--- config.mk ---
export PLATFORM = asap7
export DESIGN_NAME = delta_sigma_dac
export DESIGN_NICKNAME = d
export VERILOG_FILES = /design/src/rtl/dsm_pkg.sv /design/src/rtl/dsm_lfsr.sv /design/src/rtl/delta_sigma_dac.sv
export SDC_FILE = /design/constraint.sdc
export NUM_CORES = 1
export LEC_CHECK = 0
export ABC_AREA = 0
export BUFFER_PORTS_ARGS = -buffer_cell BUFx4_ASAP7_75t_R
export CAP_MARGIN = 25
export CORE_ASPECT_RATIO = 0.75
export CORE_MARGIN = 0.5
export CORE_UTILIZATION = 60
export CORNER = TC
export DETAILED_ROUTE_END_ITERATION = 8
export GPL_TIMING_DRIVEN = 0
export PLACE_DENSITY = 0.78
export SYNTH_ARGS = -nofsm -noshare
export SYNTH_HDL_FRONTEND = slang
export SYNTH_SLANG_ARGS = --single-unit
export TNS_END_PERCENT = 20
--- constraint.sdc ---
# times in ps, capacitances in fF
create_clock -name clk -period 4000 [get_ports clk]
set_clock_uncertainty 5 [all_clocks]
set_input_delay 400 -clock clk [delete_from_list [all_inputs] [get_ports clk]]
set_output_delay 400 -clock clk [all_outputs]
set_load 10 [all_outputs]
--- src/rtl/dsm_pkg.sv ---
// Shared types and constants for the 2nd-order delta-sigma audio DAC.
// Dither LFSR constants are used only when DELTA_SIGMA_DITHER_EN is defined.
package dsm_pkg;

    typedef enum logic [1:0] {
        MUTED     = 2'd0,
        RAMP_UP   = 2'd1,
        RUN       = 2'd2,
        RAMP_DOWN = 2'd3
    } dsm_state_t;

    localparam int          DSM_FB_MAG = 32768;
    localparam int          DSM_X_LIM  = 24576;
    localparam int          GAIN_MAX   = 256;
    localparam logic [15:0] LFSR_SEED  = 16'hACE1;
    localparam logic [15:0] LFSR_TAPS  = 16'hB400;

    // Right-shifting Galois step: feedback taps apply when the bit shifted out is 1.
    function automatic logic [15:0] lfsr_step(input logic [15:0] cur);
        lfsr_step = {1'b0, cur[15:1]} ^ (cur[0] ? LFSR_TAPS : 16'h0000);
    endfunction

endpackage

--- src/rtl/dsm_lfsr.sv ---
// 16-bit Galois LFSR that supplies a 4-bit signed dither value to the quantiser.
// Advances once per modulator tick.
module dsm_lfsr
    import dsm_pkg::*;
(
    input  logic       clk_i,
    input  logic       rst_i,
    input  logic       adv_i,
    output logic [3:0] dither_o
);

    logic [15:0] lfsr_q, lfsr_d;

    always_comb begin
        lfsr_d = lfsr_q;
        if (adv_i) begin
            lfsr_d = lfsr_step(lfsr_q);
        end
    end

    always_ff @(posedge clk_i) begin
        if (rst_i) begin
            lfsr_q <= LFSR_SEED;
        end else begin
            lfsr_q <= lfsr_d;
        end
    end

    assign dither_o = lfsr_q[3:0];

endmodule

--- src/rtl/delta_sigma_dac.sv ---
// 2nd-order 1-bit delta-sigma modulator with soft-mute gain ramp.
// Define DELTA_SIGMA_DITHER_EN to add LFSR dither at the quantiser input.
module delta_sigma_dac
    import dsm_pkg::*;
#(
    parameter int unsigned MOD_DIV         = 2,
    parameter int unsigned ACC_W           = 24,
    parameter int unsigned RAMP_STEP_TICKS = 64
) (
    input  logic               clk,
    input  logic               rst,
    input  logic signed [15:0] sample_in,
    input  logic               mute_req,
    output logic               pdm_out,
    output logic               muted
);

    localparam int unsigned DIV_W  = (MOD_DIV > 1) ? $clog2(MOD_DIV) : 1;
    localparam int unsigned RAMP_W = (RAMP_STEP_TICKS > 1) ? $clog2(RAMP_STEP_TICKS) : 1;
    localparam int unsigned SUM_W  = ACC_W + 2;
    localparam int unsigned PROD_W = 26;

    localparam logic signed [SUM_W-1:0]  ACC_MAX = {3'b000, {(ACC_W-1){1'b1}}};
    localparam logic signed [SUM_W-1:0]  ACC_MIN = -ACC_MAX;
    localparam logic signed [SUM_W-1:0]  FB_POS  = SUM_W'(DSM_FB_MAG);
    localparam logic signed [SUM_W-1:0]  FB_NEG  = -FB_POS;
    localparam logic signed [PROD_W-1:0] X_HI    = PROD_W'(DSM_X_LIM);
    localparam logic signed [PROD_W-1:0] X_LO    = -X_HI;

    dsm_state_t               state_q, state_d;
    logic [DIV_W-1:0]         div_q, div_d;
    logic [RAMP_W-1:0]        ramp_q, ramp_d;
    logic [8:0]               gain_q, gain_d;
    logic signed [ACC_W-1:0]  int1_q, int1_d, int2_q, int2_d;
    logic                     pdm_q, pdm_d;
    logic                     muted_q, muted_d;

    logic                     tick;
    logic                     ramp_last;
    logic signed [PROD_W-1:0] prod, scaled;
    logic signed [SUM_W-1:0]  x_w, fb, sum1, sum2, q;
    logic signed [ACC_W-1:0]  int1_n, int2_n;

    function automatic logic signed [ACC_W-1:0] sat_acc(input logic signed [SUM_W-1:0] v);
        if (v > ACC_MAX) begin
            sat_acc = ACC_W'(ACC_MAX);
        end else if (v < ACC_MIN) begin
            sat_acc = ACC_W'(ACC_MIN);
        end else begin
            sat_acc = ACC_W'(v);
        end
    endfunction

    assign tick      = (div_q == DIV_W'(MOD_DIV - 1));
    assign ramp_last = (ramp_q == RAMP_W'(RAMP_STEP_TICKS - 1));

`ifdef DELTA_SIGMA_DITHER_EN
    logic [3:0] dither;

    dsm_lfsr u_lfsr (
        .clk_i    (clk),
        .rst_i    (rst),
        .adv_i    (tick),
        .dither_o (dither)
    );
`endif

    // Modulator datapath, evaluated every cycle but only committed on tick.
    always_comb begin
        prod   = PROD_W'(sample_in) * PROD_W'($signed({1'b0, gain_q}));
        scaled = prod >>> 8;
        if (scaled > X_HI) begin
            x_w = SUM_W'(X_HI);
        end else if (scaled < X_LO) begin
            x_w = SUM_W'(X_LO);
        end else begin
            x_w = SUM_W'(scaled);
        end
        fb     = pdm_q ? FB_POS : FB_NEG;
        sum1   = SUM_W'(int1_q) + x_w - fb;
        int1_n = sat_acc(sum1);
        sum2   = SUM_W'(int2_q) + SUM_W'(int1_n) - fb;
        int2_n = sat_acc(sum2);
`ifdef DELTA_SIGMA_DITHER_EN
        q      = SUM_W'(int2_n) + SUM_W'($signed(dither));
`else
        q      = SUM_W'(int2_n);
`endif
    end

    always_comb begin
        state_d = state_q;
        div_d   = tick ? '0 : div_q + 1'b1;
        ramp_d  = ramp_q;
        gain_d  = gain_q;
        int1_d  = int1_q;
        int2_d  = int2_q;
        pdm_d   = pdm_q;
        muted_d = muted_q;

        if (tick) begin
            if (state_q == MUTED) begin
                pdm_d  = ~pdm_q;
                int1_d = '0;
                int2_d = '0;
            end else begin
                int1_d = int1_n;
                int2_d = int2_n;
                pdm_d  = ~q[SUM_W-1];
            end

            unique case (state_q)
                MUTED: begin
                    if (!mute_req) begin
                        state_d = RAMP_UP;
                        muted_d = 1'b0;
                        ramp_d  = '0;
                    end
                end
                RAMP_UP: begin
                    if (mute_req) begin
                        state_d = RAMP_DOWN;
                        ramp_d  = '0;
                    end else if (gain_q == 9'(GAIN_MAX)) begin
                        state_d = RUN;
                        ramp_d  = '0;
                    end else if (ramp_last) begin
                        ramp_d = '0;
                        gain_d = gain_q + 9'd1;
                        if (gain_q == 9'(GAIN_MAX - 1)) begin
                            state_d = RUN;
                        end
                    end else begin
                        ramp_d = ramp_q + 1'b1;
                    end
                end
                RUN: begin
                    gain_d = 9'(GAIN_MAX);
                    if (mute_req) begin
                        state_d = RAMP_DOWN;
                        ramp_d  = '0;
                    end
                end
                RAMP_DOWN: begin
                    if (!mute_req) begin
                        state_d = RAMP_UP;
                        ramp_d  = '0;
                    end else if (gain_q == 9'd0 || (ramp_last && gain_q == 9'd1)) begin
                        // Landing on zero gain: park the loop with clean integrators.
                        state_d = MUTED;
                        muted_d = 1'b1;
                        gain_d  = 9'd0;
                        ramp_d  = '0;
                        int1_d  = '0;
                        int2_d  = '0;
                    end else if (ramp_last) begin
                        ramp_d = '0;
                        gain_d = gain_q - 9'd1;
                    end else begin
                        ramp_d = ramp_q + 1'b1;
                    end
                end
                default: state_d = MUTED;
            endcase
        end
    end

    always_ff @(posedge clk) begin
        if (rst) begin
            state_q <= MUTED;
            div_q   <= '0;
            ramp_q  <= '0;
            gain_q  <= 9'd0;
            int1_q  <= '0;
            int2_q  <= '0;
            pdm_q   <= 1'b0;
            muted_q <= 1'b1;
        end else begin
            state_q <= state_d;
            div_q   <= div_d;
            ramp_q  <= ramp_d;
            gain_q  <= gain_d;
            int1_q  <= int1_d;
            int2_q  <= int2_d;
            pdm_q   <= pdm_d;
            muted_q <= muted_d;
        end
    end

    assign pdm_out = pdm_q;
    assign muted   = muted_q;

endmodule
## Word level (Yosys, flattened, before mapping)

Cells that the tools add are included.

| cells by class | value |
|---|---|
| $add $sub $neg | 8 |
| $mul | 1 |
| $lt $le $gt $ge | 6 |
| equality and inequality tests | 18 |
| multiplexer cells | 44 |
| bitwise gates (word level) | 2 |
| reductions and logical operators | 11 |

Operator list:

| operator | number |
|---|---|
| 2-to-1 mux 24 bit | 12 |
| 2-to-1 mux 26 bit | 3 |
| 2-to-1 mux 9 bit | 6 |
| > comparator 26 x 24 -> 1 bit (second input constant) | 2 |
| less-than comparator 26 x 24 -> 1 bit (second input constant) | 2 |
| 2-to-1 mux 6 bit | 7 |
| case mux 9 bit (3 select lines) | 1 |
| adder 24 x 26 -> 26 bit | 1 |
| multiplier 16 x 10 -> 26 bit | 1 |
| subtractor 25 x 26 -> 26 bit | 1 |
| subtractor 26 bit | 1 |
| adder 24 x 24 -> 25 bit | 1 |
| case mux 6 bit (4 select lines) | 1 |
| > comparator 18 x 16 -> 1 bit (second input constant) | 1 |
| less-than comparator 18 x 16 -> 1 bit (second input constant) | 1 |
| 2-to-1 mux 2 bit | 8 |
| != test 2 bit (second input constant) | 7 |
| adder 9 x 1 -> 9 bit (second input constant) | 1 |
| == test 9 x 1 -> 1 bit (second input constant) | 1 |
| == test 9 x 8 -> 1 bit (second input constant) | 1 |
| == test 9 bit (second input constant) | 1 |
| logical NOT 9 bit | 1 |
| subtractor 9 x 1 -> 9 bit (second input constant) | 1 |
| != test 4 bit (second input constant) | 2 |
| other kinds (20) | 26 |

| word-level totals | value |
|---|---|
| flip-flop bits (word level) | 68 |
| input bits | 19 |
| output and inout bits | 2 |
| logic and storage cells | 98 |

## Longest topological paths before layout

Gate-level depths: netlist of the first run.

| depth | value |
|---|---|
| depth in word-level cells | 18 |
| depth in mapped cells | 61 |
| depth with buffers taken out | 52 |

## Worst setup path after synthesis of the first run

Ideal clock, no wire load.

| timing | value |
|---|---|
| path type | input-to-reg |
| start point | input port sample_in[2] |
| end point | register int2_q[6] |
| setup time | 6.5 ps |
| arrival | 2197.0 ps |
| required time | 3988.5 ps |
| path slack | 1791.6 ps |
| cell stages on the path | 55 |
| path buffers | 7 |
| cell sequence | BUFx6f > BUFx2 > AND2x2 > FAx1 > XOR2x2 > FAx1 > INVx1 > FAx1 > INVx1 > FAx1 > XNOR2x2 > OR3x1 > AND2x2 > OA21x2 > OR2x2 > AO21x1 > AO21x2 > AO32x1 > (+19 left out) > NAND2x1 > AND3x1 > NOR2x1 > FAx1 > OR4x1 > OA211x2 > OA221x2 > OR4x1 > AOI22x1 > XNOR2x2 > OR4x1 > OR5x1 > OR5x1 > OR5x1 > AND3x2 > AO21x2 > BUFx6f > AO221x1 |

| on the way | value |
|---|---|
| cells in the longest elaborated chain, start to end | 18 |
| elaborated cells between the ends (all ways) | 21 |
| those cells by class | add/sub (4); mul (1); order compare (6); mux (10) |

Ends and longest elaborated chain:

| item | line | text |
|---|---|---|
| from (decl) | delta_sigma_dac.sv:12 | `input logic signed [15:0] sample_in,` |
| multiplier 16 x 10 -> 26 bit * | delta_sigma_dac.sv:70 | `prod = PROD_W'(sample_in) * PROD_W'($signed({1'b0, gain_q}));` |
| less-than comparator 18 x 16 -> 1 bit | delta_sigma_dac.sv:74 | `end else if (scaled < X_LO) begin` |
| 2-to-1 mux 26 bit | delta_sigma_dac.sv:74 |  |
| 2-to-1 mux 26 bit * | delta_sigma_dac.sv:72 | `if (scaled > X_HI) begin` |
| adder 24 x 26 -> 26 bit * | delta_sigma_dac.sv:80 | `sum1 = SUM_W'(int1_q) + x_w - fb;` |
| subtractor 26 bit * | delta_sigma_dac.sv:80 |  |
| less-than comparator 26 x 24 -> 1 bit | delta_sigma_dac.sv:47 | `end else if (v < ACC_MIN) begin` |
| 2-to-1 mux 24 bit | delta_sigma_dac.sv:47 |  |
| (+2 left out) | n/a |  |
| subtractor 25 x 26 -> 26 bit * | delta_sigma_dac.sv:82 | `sum2 = SUM_W'(int2_q) + SUM_W'(int1_n) - fb;` |
| less-than comparator 26 x 24 -> 1 bit | delta_sigma_dac.sv:47 |  |
| 2-to-1 mux 24 bit | delta_sigma_dac.sv:47 |  |
| 2-to-1 mux 24 bit * | delta_sigma_dac.sv:45 | `if (v > ACC_MAX) begin` |
| 2-to-1 mux 24 bit * | delta_sigma_dac.sv:102 | `if (state_q == MUTED) begin` |
| 2-to-1 mux 24 bit | delta_sigma_dac.sv:148 | `end else if (gain_q == 9'd0 \|\| (ramp_last && gain_q == 9'd1)) begin` |
| 2-to-1 mux 24 bit | delta_sigma_dac.sv:145 | `if (!mute_req) begin` |
| 2-to-1 mux 24 bit * | delta_sigma_dac.sv:112 | `unique case (state_q)` |
| to (signal assigned) | delta_sigma_dac.sv:184 | `int2_q <= int2_d;` |
| to (decl) | delta_sigma_dac.sv:34 | `logic signed [ACC_W-1:0] int1_q, int1_d, int2_q, int2_d;` |

Every way passes the cells marked *; elsewhere a longest branch is shown, timed or not.
A chain may end at the register's enable or synchronous reset.

## Final worst setup path of the first run

| timing | value |
|---|---|
| start point | input port sample_in[6] |
| end point | register int2_q[11] |

Same word-level chain as after synthesis.

==> results.cfg, run 1 <==
[power]
power_density_mw_per_mm2 = 1740
pwr-share-clk_pct = 4.6
p_comb_share_pct = 88.4
switchingPower_w = 0.000192
vdd_drop_max_mv = 1.16
power.share.sequential_pct = 7.1
p_int_w = 0.000208
switching_share_pct = 48.1
p_leak_nw = 222

[die]
die_width_um = 23.2
die-area_um2 = 411
start_util_pct = 61.0
ios = 21
core_um2 = 365
rows = 61
die_y_um = 17.7

[detailed_routing]
wl_um = 5010
dr.pass1.iters = 4
drc = 0
wl_per_cell_um = 2.40
vias = 17824
antenna_left = 0
drt-initial-drc-count = 480
routed_via_density = 8.53
wirelength_m2_um = 1880
wl_m3_um = 2190
wl_m4_um = 899

[worst_setup_path]
worstPathRequired_ps = 4046
critical-path-max-stage-delay_ps = 101
slowest_stage = FAx1
arrival_ps = 2462
reg2reg_from = gain_q[5]
cpMostUsedCell = FAx1
cp-start-kind = primary input
r2r_slack_ps = 1789
end_kind = register
critPathLaunch = sample_in[6]
path_max_fanout = 10
reg2reg_depth = 53
endpoint = int2_q[11]
crit_type = primary input to register
worstReg2RegEnd = int2_q[11]

[sta]
whs_ps = 48.6
final_max_slew_viol_count = 0
relSlewSlack_pct = 45.8
timing.final.hold_violations = 0
finalCriticalPeriod_ps = 2416
setup_violations = 0
post-route-period-util_pct = 60.4
fin_ws_ps = 1584
rsz0062_at_grt = no
fmax_mhz = 414
tightest_slew_ps = 173
tns_ps = 0

[yosys]
post-synth-top-area-cell = FAx1
syn_avg_cell_area_um2 = 0.115
ys_types = 52
synth_async_sr_flop_share_pct = 0
synthTopCellsByCount = 269 x INVx1, 198 x AND2x2, 124 x FAx1
synth_comb_area_leader = simple AND/OR/NAND/NOR gates
synth-seq-cells = 68
synth.area.top_cells = FAx1 11%, DFFHQNx1 8.9%, XNOR2x2 8.4%
synth_simple_gate_area_share_pct = 27.4
synthAdderAreaFrac_pct = 14.4
synth_area_um2 = 222
post-synth-top-count-cell = INVx1
synthesis.nets = 2078
ys_seq_area_share_pct = 8.92
syn_inst = 1935
yosys_warnings = 1
synthXorXnorAreaFrac_pct = 13.4
synthFlopType = DFFHQNx1
netlist.area_leader.share_pct = 11.4
synth_compound_area_share_pct = 27.2

[finish]
area_delta_synth_final_pct = 3.40
final_core_util_pct = 63.1
drive_gt1_share_pct = 40.9
fillers = 1972
fin_nets = 2106
antenna_cells = 0

[place]
place_ws_ps = 1570
io_buffers = 17
gp_congestion = 0.628
hpwl_um = 4210

[clock_tree]
clkTransAtPathRegs_ps = 17
htreeDepth = 3
cts_buffer_depth = 2
cts_tree = built
root_buffer = BUFx8
postCtsResizedCells = 0
clock_sinks = 68
cts-hold-fix-buffers = 0
cts_setup_buffers = 0
cts-buffers-inserted = 9
clk_latency_ps = 59

[outcome]
outcome = finished, final reports clean

[global_routing]
grt_start_max_net_pins = 14
grt_pass1_vias = 15745
grt_overflow = 0
grtUsageTotal_pct = 14.7
grt_pass1_wl_um = 7910

[hold_path]
hold_path_depth = 1
holdCritPathClass = register to register
hold_start = int2_q[21]

[job]
maxCapViolCount = 0
[routing by layer]
layer / vias up / GRT usage (%) / part of all wire (%)
M1: 6477 / - / -
M7: - / 0 / 0
M6: 0 / 0 / 0.060
M5: 9 / 1.37 / 0.92
M4: 70 / 6.61 / 18
M3: 1449 / 25.7 / 44
M2: 9819 / 38.8 / 37
[cell families after synthesis]
group,after synthesis
flops,68
compound gates,491
fa+ha+maj,175
xor+xnor,185
buf+inv,363
simple gates,653
[registers in the layout, summed over array words and instances (netlist names)]
signal and count:
ramp_q 6, int1_q 24, muted 1, int2_q 24
state_q 2, pdm_out 1, div_q 1, gain_q 9
[layout by cell type, fill, tap and decap left out, drive strengths merged, types with 10 or more instances in the layout]
cell type	n
AND2	199
AND3	86
AND4	33
AND5	21
AO21	120
AO211	15
AO22	10
AO221	36
AO32	31
AOI21	35
AOI211	14
BUF	119
DFFHQN	68
FA	124
INV	277
MAJ	51
NAND2	82
NOR2	45
NOR3	17
OA21	70
OA211	53
OA31	15
OAI21	43
OAI22	15
OR2	65
OR3	64
OR4	29
XNOR2	121
XOR2	64
[power by group through the flow]
| stage | Combinational [W] | Sequential, W | Clock, W |
|---|---|---|---|
| 2_1_floorplan | 0.000314 | 0.0000286 | 0 |
| 3_3_place_gp | 0.000345 | 0.0000290 | 0 |
| 3_5_place_dp | 0.000349 | 0.0000291 | 0 |
| 4_1_cts | 0.000350 | 0.0000283 | 0.0000184 |
| 5_1_grt | 0.000365 | 0.0000285 | 0.0000189 |
| 6_report | 0.000354 | 0.0000283 | 0.0000182 |
[worst min path at each step]
| stage | endpoint | slack (ps) |
|---|---|---|
| floorplan | int2_q[21] | 46 |
| global placement | int2_q[21] | 47 |
| detailed placement | int2_q[21] | 48 |
| CTS | int2_q[21] | 48 |
| global route | int2_q[21] | 51 |
| finish | int2_q[21] | 49 |
[layout make-up]
cell class                 instances  area, um^2  area share [%]
multi-input combinational       1504         183            79.6
sequential                        68        19.8            8.62
inverter                         271        11.9            5.17
buffer                            92        7.52            3.27
tap                              122        3.56            1.55
timing repair buffer              17        1.74           0.754
clock buffer                      10        1.69           0.735
clock inverter                     6       0.583           0.254
[metrics by stage]
| step | power, W | std cells | instance area (um^2) |
|---|---|---|---|
| global route | 0.000413 | 2090 | 230 |
| global placement | 0.000374 | 2074 | 228 |
| floorplan | 0.000343 | 1935 | 222 |
| CTS | 0.000397 | 2090 | 230 |
| finish | 0.000400 | 2090 | 230 |
| detailed placement | 0.000378 | 2074 | 228 |
[critical path, delay by kind of cell]
| family | cells | cell delay (ps) |
|---|---|---|
| adders and majority gates | 7 | 392 |
| xor gates and xnor gates | 3 | 124 |
| buffers and inverters | 9 | 239 |
| and+or+nand+nor | 19 | 725 |
| AOI/OAI and AO/OA | 16 | 559 |
No activity file was read; power rests on OpenSTA's default activity.
==> inputs of run 2 (changes only) <==
--- a/config.mk
+++ b/config.mk
@@ -10,11 +10,11 @@
 export CAP_MARGIN = 25
 export CORE_ASPECT_RATIO = 0.75
 export CORE_MARGIN = 0.5
-export CORE_UTILIZATION = 60
+export CORE_UTILIZATION = 59
 export CORNER = TC
 export DETAILED_ROUTE_END_ITERATION = 8
 export GPL_TIMING_DRIVEN = 0
-export PLACE_DENSITY = 0.78
+export PLACE_DENSITY = 0.8
 export SYNTH_ARGS = -nofsm -noshare
 export SYNTH_HDL_FRONTEND = slang
 export SYNTH_SLANG_ARGS = --single-unit
==> constraint.sdc (replaced) <==
# times in ps, capacitances in fF
create_clock -name clk -period 2190 [get_ports clk]
set_clock_uncertainty 5 [all_clocks]
set_input_delay 219 -clock clk [delete_from_list [all_inputs] [get_ports clk]]
set_output_delay 219 -clock clk [all_outputs]
set_load 10 [all_outputs]
==> results.cfg, run 2 (synthesized netlist as in run 1, its figures left out) <==
[outcome]
outcome = finished, final reports clean

[detailed_routing]
antenna_left = 0
vias = 18037
routed_via_density = 8.56
drt-initial-drc-count = 595
drc = 0
wl_um = 5090
dr.pass1.iters = 4
wl_per_cell_um = 2.42

[die]
die_width_um = 23.4
rows = 62
core_um2 = 374
die-area_um2 = 417
start_util_pct = 59.4
ios = 21
die_y_um = 17.8

[finish]
final_common_cell = INVx1
fin_nets = 2120
area_delta_synth_final_pct = 4.10
design_area_um2 = 232
drive_gt1_share_pct = 41.3
reg_top3 = int1_q x24, int2_q x24, gain_q x9
antenna_cells = 0
final_cell_mix = 269 x INVx1, 198 x AND2x2, 124 x FAx1, 116 x XNOR2x2, 115 x AO21x1

[worst_setup_path]
path_delay_family = simple AND/OR/NAND/NOR gates
reg2reg_depth = 58
reg2reg_from = gain_q[5]
end_kind = register
worst-path-stages = 57
critical-path-max-stage-delay_ps = 95
crit_type = primary input to register
slowest_stage = FAx1
endpoint = int2_q[12]
crit_buf_inv = 12
cp-start-kind = primary input
worstReg2RegEnd = int2_q[12]
cpMostUsedCell = FAx1
worstPathRequired_ps = 2234
r2r_slack_ps = 85
path_max_fanout = 10
arrival_ps = 2177
critPathLaunch = sample_in[4]

[global_routing]
grtUsageTotal_pct = 14.6
grt_start_max_net_pins = 13
grt_pass1_vias = 15898
grt_overflow = 0
grt_pass1_wl_um = 8020

[clock_tree]
clk_latency_ps = 56
postCtsResizedCells = 0
htreeDepth = 3
cts_setup_buffers = 0
clkTransAtPathRegs_ps = 17
cts-buffers-inserted = 9
clock_sinks = 68
cts_tree = built
root_buffer = BUFx8
cts_buffer_depth = 2
cts-hold-fix-buffers = 0

[job]
maxCapViolCount = 0

[sta]
relSlewSlack_pct = 38.0
setup_violations = 0
tightest_slew_ps = 198
rsz0062_at_grt = no
tns_ps = 0
timing.final.hold_violations = 0
post-route-period-util_pct = 97.4
fmax_mhz = 469
final_max_slew_viol_count = 0
finalCriticalPeriod_ps = 2132

[place]
io_buffers = 17
gp_congestion = 0.622
hpwl_um = 4230
place_area_um2 = 228

[power]
power_density_mw_per_mm2 = 3200
vdd_drop_max_mv = 4.28
p_leak_nw = 225

[hold_path]
holdCritPathClass = register to register
==> run 2: changes by cell type in the layout (fill, tap and decap cells not counted) <==
cell	change
BUFx2	+1
BUFx24	+1
BUFx3	+13
BUFx4f	-1
BUFx6f	+1
INVx3	+2
INVx5	-1
INVx6	-2
==> run 2: per-stage QoR <==
| stage | hold slack (ps) | setup slack, ps | std cells | util (%) | total power [W] |
|---|---|---|---|---|---|
| 2_1_floorplan | 45.5 | 163 | 1935 | - | 0.000626 |
| 3_3_place_gp | 46.9 | -18.3 | 2076 | 60.9 | 0.000690 |
| 3_5_place_dp | 48.4 | -34.2 | 2076 | 60.9 | 0.000695 |
| 4_1_cts | 49.3 | 22.3 | 2092 | 61.5 | 0.000732 |
| 5_1_grt | 51.1 | 0.746 | 2106 | 61.9 | 0.000765 |
| 6_report | 49.7 | 57.6 | 2106 | 61.9 | 0.000742 |
==> run 2: how the worst min path moves through the flow <==
stage	start	end	slack [ps]	cells past startpoint
finish	int2_q[21]	int2_q[21]	50	1
detailed placement	int2_q[21]	int2_q[21]	48	1
CTS	int2_q[21]	int2_q[21]	49	1
global route	int2_q[21]	int2_q[21]	51	1
floorplan	int2_q[21]	int2_q[21]	46	1
global placement	int2_q[21]	int2_q[21]	47	1
==> run 2: worst register-to-register path: cells and delay by family, from the launching register on <==
family,cells,stage delay (ps)
simple gates,19,675
fa+ha+maj,7,355
compound gates,16,523
xor+xnor,3,132
buf+inv,13,352
flops,1,59
==> run 2: cell type report <==
type | count | area [um^2]
inverter | 271 | 11.9
clock inverter | 5 | 0.394
sequential | 68 | 19.8
clock buffer | 11 | 2.08
fill | 1955 | 143
multi-input combinational | 1504 | 183
tap | 124 | 3.62
buffer | 92 | 7.52
timing repair buffer | 31 | 3.02
==> run 2: power breakdown <==
| part | leakage (nW) | internal (W) | switching [W] |
|---|---|---|---|
| clock network | 3.37 | 0.0000199 | 0.0000152 |
| logic | 207 | 0.000317 | 0.000337 |
| registers | 15.0 | 0.0000466 | 0.00000539 |
==> run 2: metal layers <==
layer / global-route usage, % / wire, um
M2: 38.8 / 1850
M7: 0 / 0
M5: 0.954 / 38
M4: 4.84 / 896
M3: 26.9 / 2300
M6: 0 / 3
==> inputs of run 3 (changes only) <==
--- a/config.mk
+++ b/config.mk
@@ -15,6 +15,7 @@
 export DETAILED_ROUTE_END_ITERATION = 8
 export GPL_TIMING_DRIVEN = 0
 export PLACE_DENSITY = 0.8
+export RECOVER_POWER = 50
 export SYNTH_ARGS = -nofsm -noshare
 export SYNTH_HDL_FRONTEND = slang
 export SYNTH_SLANG_ARGS = --single-unit
==> results.cfg, run 3 (synthesized netlist as in run 1, its figures left out) <==
[outcome]
outcome = finished, final reports clean

[global_routing]
grt_overflow = 0
grt_pass1_vias = 15898
grt_pass1_wl_um = 8020
grt_start_max_net_pins = 13
grtUsageTotal_pct = 14.6

[worst_setup_path]
reg2reg_depth = 54
critical-path-max-stage-delay_ps = 125
r2r_slack_ps = 85
slowest_stage = FAx1
end_kind = register
path_max_fanout = 10
arrival_ps = 2177
cpMostUsedCell = FAx1
crit_type = primary input to register
cp-start-kind = primary input
worstPathRequired_ps = 2234
worstReg2RegEnd = int2_q[12]
reg2reg_from = gain_q[5]

[job]
maxCapViolCount = 0

[die]
die_y_um = 17.8
rows = 62
core_um2 = 374
die_width_um = 23.4
ios = 21
die-area_um2 = 417
start_util_pct = 59.4

[clock_tree]
htreeDepth = 3
clk_latency_ps = 56
clkTransAtPathRegs_ps = 17
root_buffer = BUFx8
cts_tree = built
cts_buffer_depth = 2
cts-hold-fix-buffers = 0
cts-buffers-inserted = 9
clock_sinks = 68
postCtsResizedCells = 0

[sta]
post-route-period-util_pct = 97.4
final_max_slew_viol_count = 0
fmax_mhz = 469
finalCriticalPeriod_ps = 2132
tightest_slew_ps = 193
setup_violations = 0
rsz0062_at_grt = no
timing.final.hold_violations = 0
relSlewSlack_pct = 39.7

[finish]
final_cell_mix = 269 x INVx1, 198 x AND2x2, 124 x FAx1, 116 x XNOR2x2, 115 x AO21x1
fin_nets = 2120
final_common_cell = INVx1
final_core_util_pct = 61.8
drive_gt1_share_pct = 41.3
reg_top3 = int1_q x24, int2_q x24, gain_q x9
area_delta_synth_final_pct = 4.06
fin_cells = 2106
antenna_cells = 0

[hold_path]
hold_path_depth = 1
holdCritPathClass = register to register
worstHoldEndpoint = int2_q[21]
hold_start = int2_q[21]

[power]
vdd_drop_max_mv = 4.28
fin_total_pwr_w = 0.000742
power_density_mw_per_mm2 = 3200
p_leak_nw = 225

[detailed_routing]
drt-initial-drc-count = 599
drc = 0
antenna_left = 0
vias = 18015
wl_per_cell_um = 2.42
wl_um = 5090
dr.pass1.iters = 4
routed_via_density = 8.55

[place]
gp_congestion = 0.622
io_buffers = 17
hpwl_um = 4230
dp.cells = 2076
## run 3: cell type report
cell class,instances,area (um^2)
tap,124,3.62
clock inverter,5,0.394
clock buffer,11,2.08
timing repair buffer,31,2.96
fill,1958,143
inverter,271,11.9
buffer,92,7.51
multi-input combinational,1504,183
sequential,68,19.8
## run 3: stage by stage
step	hold slack (ps)	cell area (um^2)	worst slack [ps]	setup TNS [ps]
2_1_floorplan	45.5	222	163	0
3_3_place_gp	46.9	228	-18.3	-172
3_5_place_dp	48.4	228	-34.2	-404
4_1_cts	49.3	230	22.3	0
5_1_grt	51.1	231	0.725	0
6_report	49.7	231	57.9	0
## run 3: what timing repair did
item	4_1_cts	5_1_grt
endpoints found under the setup margin	0	19
endpoints found under the hold margin	0	0
setup buffers	0	14
## run 3: power by group
part / total (W) / internal, W / switching (W)
Combinational: 0.000655 / 0.000317 / 0.000337
Clock: 0.0000351 / 0.0000199 / 0.0000152
Sequential: 0.0000519 / 0.0000465 / 0.00000538
## run 3: routing by layer
layer	routed length (um)	GRT usage (%)	up-vias
M7	0	0	-
M6	5	0	0
M5	37	0.954	8
M4	879	4.84	70
M3	2310	26.9	1568
M2	1860	38.8	9862
M1	-	-	6507
## run 3: worst max-delay path by stage
stage / endpoint / cells past startpoint / slack (ps) / start
after global routing: int2_q[9] / 56 / 0.7 / sample_in[15]
final: int2_q[12] / 53 / 58 / sample_in[4]
after floorplan: int2_q[6] / 55 / 163 / sample_in[2]
after global placement: int2_q[12] / 53 / -18 / sample_in[15]
after CTS: int2_q[12] / 50 / 22 / sample_in[15]
after detailed placement: int2_q[12] / 50 / -34 / sample_in[15]
## run 3: worst max-delay path: cells and delay by family
family                     cells  cell delay [ps]
and+or+nand+nor               20              643
adders and majority gates      7              431
xor gates and xnor gates       3              160
buffers and inverters         10              254
AOI/OAI and AO/OA             13              446
